[src/rtl/synth_pkg.sv]
// Shared synth definitions: voice-scan FSM encoding and default table geometry
// (also used by the phase RAM instance).
package synth_pkg;

  typedef enum logic [1:0] {
    IDLE = 2'd0,
    RD   = 2'd1,
    WR   = 2'd2
  } seq_state_t;

  localparam int VOICE_BITS_DEF  = 5;
  localparam int PHASE_WIDTH_DEF = 24;

endpackage

[src/rtl/voice_phase_sequencer_phase_adder.sv]
// Phase update for one voice: zero-extended tuning-word add with gate masking,
// plus the registered output stage presented to the oscillator.
module phase_adder #(
  parameter int PHASE_WIDTH = 24,
  parameter int TW_WIDTH    = 24,
  parameter int VOICE_BITS  = 5
) (
  input  logic                   clk,
  input  logic                   rst_n,
  input  logic                   load,
  input  logic                   gate,
  input  logic                   last,
  input  logic [VOICE_BITS-1:0]  voice,
  input  logic [PHASE_WIDTH-1:0] phase_in,
  input  logic [TW_WIDTH-1:0]    tw_in,
  output logic [PHASE_WIDTH-1:0] sum,
  output logic                   phase_valid,
  output logic [VOICE_BITS-1:0]  phase_voice,
  output logic [PHASE_WIDTH-1:0] phase_out,
  output logic                   scan_done
);

  logic [PHASE_WIDTH-1:0] raw;

  // Carry out of the top bit is dropped, so the phase wraps naturally.
  always_comb begin
    raw = phase_in + PHASE_WIDTH'(tw_in);
    sum = '0;
    if (load && gate) sum = raw;
  end

  always_ff @(posedge clk or negedge rst_n) begin
    if (!rst_n) begin
      phase_valid <= 1'b0;
      phase_voice <= '0;
      phase_out   <= '0;
      scan_done   <= 1'b0;
    end else begin
      phase_valid <= load;
      scan_done   <= load && last;
      if (load) begin
        phase_voice <= voice;
        phase_out   <= sum;
      end
    end
  end

endmodule

[src/rtl/voice_phase_sequencer.sv]
// Per-sample voice scan: read-modify-write of every voice phase in the phase RAM.
// Optional per-voice gating with gate_mask is enabled by defining VOICE_GATE_EN.
module voice_phase_sequencer
  import synth_pkg::*;
#(
  parameter int VOICE_BITS  = VOICE_BITS_DEF,
  parameter int PHASE_WIDTH = PHASE_WIDTH_DEF,
  parameter int TW_WIDTH    = 24
) (
  input  logic                    clk,
  input  logic                    rst_n,
  input  logic                    sample_tick,
  output logic [VOICE_BITS-1:0]   ram_addr,
  output logic                    ram_we,
  output logic [PHASE_WIDTH-1:0]  ram_din,
  input  logic [PHASE_WIDTH-1:0]  ram_dout,
  output logic [VOICE_BITS-1:0]   tw_addr,
  input  logic [TW_WIDTH-1:0]     tw_data,
`ifdef VOICE_GATE_EN
  input  logic [2**VOICE_BITS-1:0] gate_mask,
`endif
  output logic                    phase_valid,
  output logic [VOICE_BITS-1:0]   phase_voice,
  output logic [PHASE_WIDTH-1:0]  phase_out,
  output logic                    busy,
  output logic                    scan_done,
  output logic                    overrun
);

  localparam int NUM_VOICES = 2**VOICE_BITS;
  localparam logic [VOICE_BITS-1:0] LAST_VOICE = VOICE_BITS'(NUM_VOICES - 1);

  seq_state_t            state;
  logic [VOICE_BITS-1:0] v;
  logic                  gate;
  logic                  in_wr;
  logic                  last;

  always_ff @(posedge clk or negedge rst_n) begin
    if (!rst_n) begin
      state   <= IDLE;
      v       <= '0;
      overrun <= 1'b0;
    end else begin
      overrun <= sample_tick && (state != IDLE);
      case (state)
        IDLE: begin
          if (sample_tick) begin
            state <= RD;
            v     <= '0;
          end
        end
        RD: state <= WR;
        WR: begin
          if (v == LAST_VOICE) begin
            state <= IDLE;
          end else begin
            v     <= v + 1'b1;
            state <= RD;
          end
        end
        default: state <= IDLE;
      endcase
    end
  end

  assign busy     = (state != IDLE);
  assign in_wr    = (state == WR);
  assign last     = (v == LAST_VOICE);
  assign ram_we   = in_wr;
  assign ram_addr = busy ? v : '0;
  assign tw_addr  = busy ? v : '0;

`ifdef VOICE_GATE_EN
  assign gate = gate_mask[v];
`else
  assign gate = 1'b1;
`endif

  phase_adder #(
    .PHASE_WIDTH (PHASE_WIDTH),
    .TW_WIDTH    (TW_WIDTH),
    .VOICE_BITS  (VOICE_BITS)
  ) u_adder (
    .clk         (clk),
    .rst_n       (rst_n),
    .load        (in_wr),
    .gate        (gate),
    .last        (last),
    .voice       (v),
    .phase_in    (ram_dout),
    .tw_in       (tw_data),
    .sum         (ram_din),
    .phase_valid (phase_valid),
    .phase_voice (phase_voice),
    .phase_out   (phase_out),
    .scan_done   (scan_done)
  );

endmodule

[config.mk]
export PLATFORM = asap7
export DESIGN_NAME = voice_phase_sequencer
export DESIGN_NICKNAME = d
export VERILOG_FILES = /design/src/rtl/synth_pkg.sv /design/src/rtl/voice_phase_sequencer_phase_adder.sv /design/src/rtl/voice_phase_sequencer.sv
export SDC_FILE = /design/constraint.sdc
export NUM_CORES = 1
export LEC_CHECK = 0
export ABC_AREA = 1
export BUFFER_PORTS_ARGS = -buffer_cell BUFx2_ASAP7_75t_R
export CELL_PAD_IN_SITES_DETAIL_PLACEMENT = 0
export CELL_PAD_IN_SITES_GLOBAL_PLACEMENT = 1
export CORE_MARGIN = 1
export CORE_UTILIZATION = 38
export CORNER = TC
export DETAILED_ROUTE_END_ITERATION = 6
export HOLD_SLACK_MARGIN = 12.0
export PLACE_DENSITY_LB_ADDON = 0.1
export SETUP_SLACK_MARGIN = 2.0
export SLEW_MARGIN = 30
export SYNTH_ARGS = -nofsm -noshare
export SYNTH_HDL_FRONTEND = slang
export SYNTH_SLANG_ARGS = --single-unit
[constraint.sdc]
# times in ps, capacitances in fF
create_clock -name clk -period 864 [get_ports clk]
set_clock_uncertainty 5 [all_clocks]
set_input_delay 43.2 -clock clk [delete_from_list [all_inputs] [get_ports clk]]
set_output_delay 43.2 -clock clk [all_outputs]
set_load 5 [all_outputs]
# Yosys cells after proc, flatten, opt, wreduce, memory -nomap -nowiden
# Cells that the tools add are included.
# classes
mux	8
add_sub_neg	2
eq_ne	5
reduce_logical	6
# ops
operator	count
adder 24 bit	1
2-to-1 mux 24 bit	1
2-to-1 mux 5 bit	3
case mux 5 bit (2 select lines)	1
case mux 2 bit (3 select lines)	1
adder 5 x 1 -> 5 bit (second input constant)	1
== test 5 bit (second input constant)	1
!= test 2 bit (second input constant)	2
nonzero test 2 bit	2
AND reduction 3 bit	1
== test 2 x 1 -> 1 bit (second input constant)	1
== test 2 bit (second input constant)	1
logical AND 1 bit	2
zero test 2 bit	1
2-to-1 mux 2 bit	1
2-to-1 mux 1 bit	1
# totals
reg_bits	39
input_bits	51
wordCells	28

# Depth between registers and ports, before layout
# Gate-level depths: netlist of run 1.
# depth
word_depth	3
ltp_mapped	11
mapped_depth_nobuf	11

# Cells and area by module
# A second synthesis of run 1 with hierarchy kept.
# unflattened
cells_unflattened	479
area_unflattened_um2	57.416
# modules_own_cells
mod	cells_per_inst	seq_area_each_um2	area_each_um2	instances
phase_adder	422	11.751	49.966	1
voice_phase_sequencer	57	3.033	7.450	1

# Worst setup path before layout of run 1
# OpenSTA, ideal clock, no wires.
# synth_timing
path_kind	input -> output
startpoint	input ram_dout[0]
endpoint	output ram_din[16]
n_path_buf	0
setup_slack_ps	521.6
path_stages	11
arrival_time_ps	294.2
required_ps	815.8
cell_sequence	NAND2x1 INVx1 FAx1 NOR3x1 OAI21x1 NOR2x1 INVx1 AND2x2 OAI21x1 AND2x2 NOR2x2
# synth_via
elab_chain_cells	2
# synth_rtl
item	line	rtl
start: declaration	voice_phase_sequencer.sv:16	input logic [PHASE_WIDTH-1:0] ram_dout,
adder 24 bit	voice_phase_sequencer_phase_adder.sv:27	raw = phase_in + PHASE_WIDTH'(tw_in);
2-to-1 mux 24 bit	voice_phase_sequencer_phase_adder.sv:29	if (load && gate) sum = raw;
end: declaration	voice_phase_sequencer.sv:15	output logic [PHASE_WIDTH-1:0] ram_din,
# No other way between the ends.

# Final worst setup path of run 1
# layout_timing
startpoint	register state[0]
endpoint	output ram_din[8]
# layout_via
elab_chain_cells	2
# layout_rtl
item	line	rtl
start: declaration	voice_phase_sequencer.sv:33	seq_state_t state;
start signal: assignment	voice_phase_sequencer.sv:41	state <= IDLE;
start signal: assignment	voice_phase_sequencer.sv:49	state <= RD;
start signal: assignment	voice_phase_sequencer.sv:53	RD: state <= WR;
== test 2 bit	voice_phase_sequencer.sv:68	assign in_wr = (state == WR);
2-to-1 mux 24 bit	voice_phase_sequencer_phase_adder.sv:29	
# No other way between the ends.

==> flow_metrics.py, run 1 <==
metrics = {
    "run_status": {
        "status": "finished clean",
    },
    "power": {
        "max-vdd-ir-drop_uv": 1408,
        "power_uw": 367.0,
        "cellPowerDensity_nw_per_um2": 5418,
        "p_leak_nw": 47.75,
    },
    "clock_network": {
        "clk_latency_ps": 58,
        "clkSinkCount": 39,
        "clkSlewWorstSetupHoldPaths_ps": 25,
        "htree_levels": 2,
        "cts_tree": "done",
        "cts_made_buffers": 5,
        "cts-root-buf": "BUFx4",
        "cts.path.max_buffers": 2,
    },
    "routing": {
        "wl_um": 1201,
        "wl_m3_um": 571,
        "drc_errors": 0,
        "vias": 4218,
        "routed-wl-m4_um": 86,
        "ant_nets": 0,
        "drt_iter0_drc": 45,
        "m2_length_um": 487,
        "post_drt_via_cell_ratio": 5.899,
        "wl_per_cell_um": 1.680,
        "firstDrtPassIters": 3,
    },
    "sta": {
        "setup_ws_ps": 407.3,
        "rsz0062_at_grt": "false",
        "clock.fmax_mhz": 2190,
        "report.final.slew_viol_count": 0,
        "final-hold-violation-count": 0,
        "post-route-period-util_pct": 52.86,
        "setup_violations": 0,
        "holdWs_ps": 9.745,
        "fin_crit_ps": 456.7,
        "max_slew_margin_pct": 39.95,
        "tightest_slew_ps": 192.2,
        "finalSetupTns_ps": 0,
    },
    "cells_and_area": {
        "nets": 678,
        "layout-drive-gt1-share_pct": 35.41,
        "syn2layout_area_growth_pct": 23.11,
        "stdcell_count": 715,
        "final_common_cell": "BUFx2",
        "fillers": 886,
        "design_area_um2": 67.72,
        "diodes": 0,
        "final_util_pct": 47.55,
        "mostFrequentLayoutCells": "119 x BUFx2, 84 x INVx1, 55 x NOR2x1",
    },
    "critical_path": {
        "crit_type": "reg2out",
        "path_delay_family": "buffers and inverters",
        "slowest_stage": "DFFASRHQNx1",
        "max_stage_delay_ps": 114,
        "start_kind": "flip-flop",
        "crit_fanout": 20,
        "path_buf_inv": 3,
        "critPathArrivalTime_ps": 409,
        "cp.required_ps": 816,
        "cp-end-kind": "primary output",
        "path_cells": "INVx1 -> NOR2x1 -> INVx1 -> AO21x1 -> NOR2x1 -> BUFx2",
    },
    "job": {
        "drv_cap": 0,
    },
    "placement": {
        "gp_congestion": 0.5176,
        "pre_cts_ws_ps": 459.9,
        "dp_cells": 706,
        "hpwl_um": 1015,
        "placed_area_um2": 66.76,
        "io_buffers": 118,
    },
    "global_route": {
        "grt_pass1_wl_um": 1942,
        "track_usage_pct": 7.737,
        "grt_remaining_overflow": 0,
        "grt_pass1_vias": 4165,
        "grt_max_degree": 40,
    },
    "logic_synthesis": {
        "yosys.cell_types.count": 29,
        "synthTopCellsByArea": "DFFASRHQNx1 27%, OAI21x1 9.8%, NOR2x1 8.7%, NAND2x1 8.1%, INVx1 6.7%",
        "ys_seq_area_share_pct": 26.88,
        "synthDominantCellAreaShare_pct": 26.88,
        "postSynthCellCount": 474,
        "syn_area_per_cell_um2": 0.1161,
        "ys_ff_latch": 39,
        "synth_area_um2": 55.01,
        "ys.warnings.count": 1,
        "synth_area_leader_cell": "DFFASRHQNx1",
    },
    "floorplan": {
        "io_pins": 119,
        "fp-row-count": 44,
        "die_x_um": 14.03,
        "die_area_um2": 196.9,
        "fp.dieH_um": 14.03,
        "start_util_pct": 38.63,
        "core-area_um2": 142.4,
    },
    "min_path": {
        "hold_path_class": "in2async",
    },
}
-- timing repair --
item | in CTS | in global routing
gates resized for setup | 0 | 0
hold endpoints to repair | 1 | 0
hold buffers | 1 | 0
setup buffers | 0 | 0
-- cells by family (layout without fill, tap and decap cells) --
kind of cell	Yosys count	in the layout	share of synthesized area, %
AO/OA/AOI/OAI	130	130	25.66
flip-flops	39	39	26.88
other	1	39	0.07951
AND/OR/NAND/NOR	170	170	28.68
XOR/XNOR	30	30	8.773
buffers and inverters	102	217	9.329
adder cells (fa/ha/maj)	2	2	0.6096
-- flip-flops by register name (all words and copies together) (netlist names) --
signal	count
u_adder.phase_voice	5
overrun	1
v	5
u_adder.phase_valid	1
u_adder.phase_out	24
state	2
u_adder.scan_done	1
-- metal layers --
layer	share of wire (%)	up-vias	global-route usage, %
M1	-	1734	-
M2	41	2244	17.33
M3	48	176	15.41
M4	7.2	64	2.196
M5	4.7	0	2.695
M6	0	0	0
M7	0	-	0
-- power breakdown --
part | internal (mW) | switching [mW] | total [mW] | leakage (nW)
registers | 0.0804 | 0.0160 | 0.0964 | 6.43
clock network | 0.0166 | 0.0205 | 0.0371 | 1.11
logic | 0.0835 | 0.150 | 0.233 | 40.2
total | 0.181 | 0.186 | 0.367 | 47.7
-- Yosys cell counts, drive strengths merged --
cell type  count
INV           89
NOR2          61
NAND2         57
OAI21         46
AO21          41
AND2          39
DFFASRHQN     39
AOI21         28
XOR2          23
BUF           13
OAI22          7
XNOR2          7
AND3           6
OA21           5
AO32           3
OR3            3
NOR3           2
OR2            2
FA             1
MAJ            1
TIEHI          1
-- cell type report --
cell class,count,area [µm²],area share (%)
clock buffer,6,0.7144,1.055
clock inverter,2,0.1750,0.2583
inverter,89,3.966,5.856
multi-input combinational,332,35.05,51.75
sequential,39,14.78,21.83
tap,88,2.566,3.789
tie,39,1.706,2.519
timing repair buffer,120,8.763,12.94
-- worst register-to-register path: cells and delay by family (launching register included) --
kind	cells	stage delay [ps]
buffers and inverters	2	105
AOI/OAI and AO/OA	3	90
DFF	1	116
and+or+nand+nor	1	20
-- worst paths after layout --
path,from,endpoint,slack (ps),cells after the start
min,rst_n,u_adder.phase_voice[0],10,1
min in group clk,sample_tick,overrun,16,3
max,state[0],ram_din[8],407,6
min reg2reg,u_adder.phase_out[13],u_adder.phase_out[13],52,1
max in group asynchronous,rst_n,u_adder.phase_out[5],807,1
max reg2reg,state[0],u_adder.phase_out[3],510,6
Power figures use the tool's default switching activity.
==> run 2: changes to the inputs <==
Settings changed: ABC_AREA 1 to 0, CORE_UTILIZATION 38 to 37.
Clock period 864 ps to 380 ps, I/O delays scaled along.
==> run 2 against run 1 <==
  * Critical path depth did not move
  * Final cell count decreased by 9.5%
  * Count of clock-buffer cells in the layout rose by 1
  * Sequential power rose by 140%
  * Synthesized cell count is 15% lower
  * Setup slack worse by 380 ps
  * Via count is 1.8% lower
  * Synthesized area decreased by 5.8%
  * Global-route usage down 0.23 points
  * Non-clock buffer count grew 9
  * Sequential share of layout area up 0.85 points
  * Power rose by 130%
  * Critical path type unchanged
  * Critical endpoint is now ram_din[22]
  * Largest power group unchanged
==> flow_metrics.py, run 2 <==
metrics = {
    "run_status": {
        "status": "finished clean",
    },
    "min_path": {
        "hold_path_class": "in2reg",
        "hold_path_startpoint": "ram_dout[23]",
        "holdPathStages": 4,
        "holdPathEnd": "u_adder.phase_out[23]",
    },
    "routing": {
        "wl_um": 1180,
        "vias": 4144,
        "drc_errors": 0,
        "wl_per_cell_um": 1.824,
        "post_drt_via_cell_ratio": 6.405,
        "wl_m3_um": 542,
        "drt_iter0_drc": 50,
        "ant_nets": 0,
        "routed-wl-m4_um": 100,
        "m2_length_um": 478,
        "firstDrtPassIters": 4,
    },
    "placement": {
        "io_buffers": 118,
        "gp_congestion": 0.5352,
        "hpwl_um": 992.7,
        "pre_cts_ws_ps": 41.41,
    },
    "critical_path": {
        "critPathArrivalTime_ps": 325,
        "r2r_slack_ps": 76,
        "path_buf_inv": 4,
        "r2r_cells": 8,
        "r2r-start": "state[1]",
        "crit_fanout": 18,
        "path_delay_family": "buffers and inverters",
        "timing.rr.end": "v[4]",
        "slowest_stage": "DFFASRHQNx1",
        "max_stage_delay_ps": 77,
        "crit_type": "reg2out",
        "start_kind": "flip-flop",
        "path_cells": "INVx1 -> NAND2x2 -> INVx2 -> BUFx3 -> AND2x2 -> BUFx2",
        "cp-end-kind": "primary output",
        "cp.required_ps": 356,
    },
    "cells_and_area": {
        "syn2layout_area_growth_pct": 25.80,
        "nets": 612,
        "seqCellArea_um2": 14.78,
        "largest_registers": "u_adder.phase_out: 24 flops, u_adder.phase_voice: 5 flops, v: 5 flops",
        "diodes": 0,
        "final_util_pct": 47.70,
        "layout-drive-gt1-share_pct": 55.08,
        "regMostFlops": "u_adder.phase_out",
        "mostFrequentLayoutCells": "124 x BUFx2, 58 x AND2x2, 44 x INVx1, 44 x AO21x1",
        "fillers": 794,
        "final_common_cell": "BUFx2",
        "largest_reg_flops": 24,
        "multiInputGateArea_um2": 33.71,
    },
    "logic_synthesis": {
        "synthTopCellsByArea": "DFFASRHQNx1 29%, AND2x2 9.8%, XOR2x2 8.7%, AO21x1 7.4%, OA21x2 5.7%",
        "yosys.cell_types.count": 38,
        "synth_area_um2": 51.82,
        "synthDominantCellAreaShare_pct": 28.53,
        "synth_top_flop_cell": "DFFASRHQNx1",
        "postSynthCellCount": 403,
        "synth_area_leader_cell": "DFFASRHQNx1",
        "ys_ff_latch": 39,
        "syn_area_per_cell_um2": 0.1286,
        "yosysMostFrequentCell": "AND2x2",
        "synthArstFlopShare_pct": 100.0,
        "ys_seq_area_share_pct": 28.53,
        "synth.top_cells.by_count": "58 x AND2x2, 45 x INVx1, 44 x AO21x1, 39 x DFFASRHQNx1, 29 x OA21x2",
        "ys.warnings.count": 1,
    },
    "sta": {
        "final-hold-violation-count": 0,
        "finalSetupTns_ps": 0,
        "clock.fmax_mhz": 2865,
        "setup_ws_ps": 30.94,
        "max_slew_margin_pct": 47.12,
        "tightest_slew_ps": 169.2,
        "setup_violations": 0,
        "post-route-period-util_pct": 91.86,
        "report.final.slew_viol_count": 0,
        "fin_crit_ps": 349.1,
        "rsz0062_at_grt": "false",
    },
    "clock_network": {
        "clkSinkCount": 39,
        "clkSlewWorstSetupHoldPaths_ps": 24,
        "cts-root-buf": "BUFx4",
        "post-cts-setup-buffer-count": 0,
        "clk_latency_ps": 56,
        "cts_made_buffers": 5,
        "cts.path.max_buffers": 2,
        "cts_tree": "done",
        "htree_levels": 2,
    },
    "global_route": {
        "track_usage_pct": 7.503,
        "grt_pass1_wl_um": 1892,
        "grt_max_degree": 40,
        "grt_remaining_overflow": 0,
        "grt_pass1_vias": 4049,
    },
    "job": {
        "drv_cap": 0,
    },
    "floorplan": {
        "io_pins": 119,
        "die_area_um2": 191.4,
        "core-area_um2": 136.7,
        "die_x_um": 13.83,
        "start_util_pct": 37.91,
        "fp.dieH_um": 13.83,
        "fp-row-count": 43,
    },
    "power": {
        "max-vdd-ir-drop_uv": 3442,
        "power_switching_uw": 368.7,
        "intPower_uw": 464.6,
        "combPwrFrac_pct": 62.6,
        "clockPowerShare_pct": 10.2,
        "cellPowerDensity_nw_per_um2": 12780,
        "p_seq_share_pct": 27.2,
        "p_leak_nw": 48.80,
        "swShare_pct": 44.24,
    },
}
-- run 2: cell types whose count changed after synthesis, sizes merged, moves of 6 or more --
| cell | before | now |
|---|---|---|
| NOR2 | 61 | 7 |
| INV | 89 | 46 |
| OAI21 | 46 | 3 |
| NAND2 | 57 | 19 |
| OA21 | 5 | 29 |
| AND2 | 39 | 59 |
| AOI21 | 28 | 11 |
| MAJ | 1 | 16 |
| XNOR2 | 7 | 17 |
| AND4 | 0 | 9 |
| OA211 | 0 | 8 |
| AO221 | 0 | 6 |
| OR3 | 3 | 9 |
-- run 2: worst max path at each step --
stage           startpoint     endpoint  slack (ps)  depth (start not counted)
3_3_place_gp   ram_dout[0]  ram_din[16]          46                         11
5_1_grt           state[1]  ram_din[16]          15                          6
4_1_cts           state[1]  ram_din[17]           3                          6
2_1_floorplan     state[1]  ram_din[14]          80                          6
6_report          state[1]  ram_din[22]          31                          6
3_5_place_dp   ram_dout[0]  ram_din[16]          41                         11
-- run 2: cells by family after synthesis --
family / synth area share, %
AOI/OAI and AO/OA: 25.35
xor gates and xnor gates: 14.07
adders and majority gates: 4.446
buffers and inverters: 6.443
DFF: 28.53
other: 0.08441
and+or+nand+nor: 21.07
-- run 2: per-layer routing --
| layer | vias up | part of all wire [%] | global-route usage (%) |
|---|---|---|---|
| M7 | - | 0 | 0 |
| M6 | 0 | 0 | 0 |
| M5 | 0 | 4.9 | 2.861 |
| M4 | 67 | 8.5 | 2.041 |
| M3 | 232 | 46 | 14.63 |
| M2 | 2217 | 41 | 17.18 |
| M1 | 1628 | - | - |
-- run 2: power groups by stage --
stage               logic [mW]  clock network [mW]  registers [mW]
floorplan                0.414                   0           0.220
finish                   0.522              0.0851           0.227
global route             0.547              0.0891           0.230
detailed placement       0.524                   0           0.230
CTS                      0.527              0.0864           0.226
global placement         0.523                   0           0.229
-- run 2: cell type report --
class                      instances  share of cell area, %
inverter                          46                  3.131
tie                               39                  2.617
timing repair buffer             129                  14.54
clock buffer                       7                  1.364
clock inverter                     1                 0.1118
multi-input combinational        300                  51.71
tap                               86                  3.847
sequential                        39                  22.68
-- run 2: stage by stage --
| step | total power, mW | hold WS [ps] | std cells | instance area (µm²) |
|---|---|---|---|---|
| after floorplan | 0.6339 | -7.163 | 441 | 53.48 |
| after global placement | 0.7520 | 42.09 | 633 | 63.71 |
| after detailed placement | 0.7535 | 41.36 | 633 | 63.71 |
| after CTS | 0.8394 | 12.03 | 647 | 65.13 |
| after global routing | 0.8656 | 12.35 | 647 | 65.19 |
| final | 0.8333 | 11.88 | 647 | 65.19 |
-- run 2: tightest hold or removal path, stage by stage --
cell and delay, ps:
BUFx2 14, XNOR2x2 24, XNOR2x1 10, OA21x2 23
-- run 2: what timing repair did --
item	in CTS	in global routing
endpoints found under the setup margin	13	13
hold buffers	6	0
pin swaps	0	0
gates resized for setup	1	1
hold endpoints to repair	44	0
==> run 3: changes to the inputs <==
Settings changed: BUFFER_PORTS_ARGS -buffer_cell BUFx2_ASAP7_75t_R to -buffer_cell BUFx3_ASAP7_75t_R, CELL_PAD_IN_SITES_DETAIL_PLACEMENT 0 to 1.
==> run 3 against run 2 <==
  * Combinational power grew 6.7%
  * Power grew 3.3%
  * Die area is the same
  * First-iteration DRC count grew 88%
  * Core utilization grew 1.3 points
  * Critical path depth grew 1
  * Cell area grew 2.7%
  * Critical endpoint is now ram_din[7]
  * Largest power group unchanged
==> flow_metrics.py, run 3 (same netlist as run 2, synthesis figures left out) <==
metrics = {
    "run_status": {
        "status": "finished clean",
    },
    "clock_network": {
        "cts_tree": "done",
        "clkSinkCount": 39,
        "cts-root-buf": "BUFx4",
        "cts.path.max_buffers": 2,
        "clk_latency_ps": 56,
        "clkSlewWorstSetupHoldPaths_ps": 24,
        "htree_levels": 2,
        "cts_made_buffers": 5,
    },
    "job": {
        "drv_cap": 0,
    },
    "routing": {
        "wl_um": 1220,
        "drt_iter0_drc": 94,
        "wl_per_cell_um": 1.883,
        "post_drt_via_cell_ratio": 6.275,
        "drc_errors": 0,
        "ant_nets": 0,
        "firstDrtPassIters": 4,
        "vias": 4066,
    },
    "cells_and_area": {
        "nets": 614,
        "layout-drive-gt1-share_pct": 54.98,
        "stdcell_count": 648,
        "mostFrequentLayoutCells": "123 x BUFx3, 58 x AND2x2, 45 x INVx1",
        "diodes": 0,
        "largest_registers": "u_adder.phase_out: 24 flops, u_adder.phase_voice: 5 flops, v: 5 flops",
        "syn2layout_area_growth_pct": 29.24,
        "largest_reg_flops": 24,
        "final_common_cell": "BUFx3",
        "regMostFlops": "u_adder.phase_out",
        "final_util_pct": 49.00,
    },
    "floorplan": {
        "fp-row-count": 43,
        "io_pins": 119,
        "fp.dieH_um": 13.83,
        "die_x_um": 13.83,
        "die_area_um2": 191.4,
        "core-area_um2": 136.7,
        "start_util_pct": 37.91,
    },
    "critical_path": {
        "crit_type": "reg2out",
        "r2r_cells": 7,
        "r2r_slack_ps": 76,
        "cp-end-kind": "primary output",
        "r2r-start": "v[0]",
        "start_kind": "flip-flop",
        "cp.required_ps": 356,
        "crit_fanout": 17,
        "critPathArrivalTime_ps": 326,
        "timing.rr.end": "v[3]",
    },
    "sta": {
        "holdWs_ps": 10.65,
        "post-route-period-util_pct": 92.08,
        "final-hold-violation-count": 0,
        "clock.fmax_mhz": 2858,
        "tightest_slew_ps": 175.0,
        "fin_crit_ps": 349.9,
        "finalSetupTns_ps": 0,
        "rsz0062_at_grt": "false",
        "setup_violations": 0,
        "max_slew_margin_pct": 45.30,
        "report.final.slew_viol_count": 0,
    },
    "global_route": {
        "grt_pass1_wl_um": 2003,
        "grt_max_degree": 40,
        "grt_remaining_overflow": 0,
        "track_usage_pct": 7.946,
        "grt_pass1_vias": 4132,
    },
    "placement": {
        "gp_congestion": 0.5312,
        "hpwl_um": 1043,
        "dp_cells": 633,
        "io_buffers": 118,
    },
    "power": {
        "p_leak_nw": 54.03,
        "max-vdd-ir-drop_uv": 3095,
        "cellPowerDensity_nw_per_um2": 12850,
    },
    "min_path": {
        "hold_path_class": "in2async",
    },
}
run 3: how the worst max path moves through the flow:
| stage | from | endpoint | slack (ps) | cells after the start |
|---|---|---|---|---|
| 4_1_cts | state[1] | ram_din[7] | 15 | 7 |
| 3_3_place_gp | ram_dout[0] | ram_din[16] | 53 | 11 |
| 5_1_grt | state[1] | ram_din[8] | 15 | 7 |
| 2_1_floorplan | state[1] | ram_din[14] | 80 | 6 |
| 3_5_place_dp | ram_dout[0] | ram_din[16] | 52 | 11 |
| 6_report | state[1] | ram_din[7] | 30 | 7 |
run 3: final cells by class:
class	instances	area [µm²]
clock buffers	6	0.7144
inverters	46	2.027
clock inverters	1	0.1021
well taps	86	2.508
fillers	1015	69.71
tie cells	39	1.706
multi-input cells	300	33.71
repair buffers	131	11.42
flip-flops and latches	39	14.78
run 3: report_power, final:
group          switching (mW)  leakage [nW]  internal, mW  total, mW
registers              0.0271          6.88         0.199      0.226
clock network          0.0409          1.03        0.0365     0.0774
logic                   0.305          46.1         0.252      0.557
total                   0.373          54.0         0.488      0.861
run 3: timing repair:
item | 4_1_cts | 5_1_grt
resized for setup | 1 | 0
setup buffers | 0 | 1
hold buffers | 7 | 0
setup endpoints to repair | 22 | 4
endpoints found under the hold margin | 45 | 0
run 3: worst max-delay path, stage by stage (launching register included):
cell and delay (ps):
DFFASRHQNx1 70, INVx1 24, NAND2x2 34, BUFx6f 33
INVx1 14, BUFx3 32, AND2x2 32, BUFx3 24
run 3: per-layer routing:
layer	routed length [µm]	GRT usage, %	vias to the layer above	part of all wire [%]
M4	71	2.000	67	5.8
M6	0	0	0	0
M5	57	2.882	0	4.7
M2	502	17.92	2198	41
M7	0	0	-	0
M3	588	15.94	173	48
M1	-	-	1628	-
run 3: through the flow:
step	total power [mW]	worst slack [ps]	cell area [µm²]
after floorplan	0.6339	80.08	53.48
after global placement	0.7844	52.95	65.49
final	0.8607	30.11	66.97
after detailed placement	0.7884	52.06	65.49
after CTS	0.8682	14.59	66.88
after global routing	0.8956	14.59	66.97
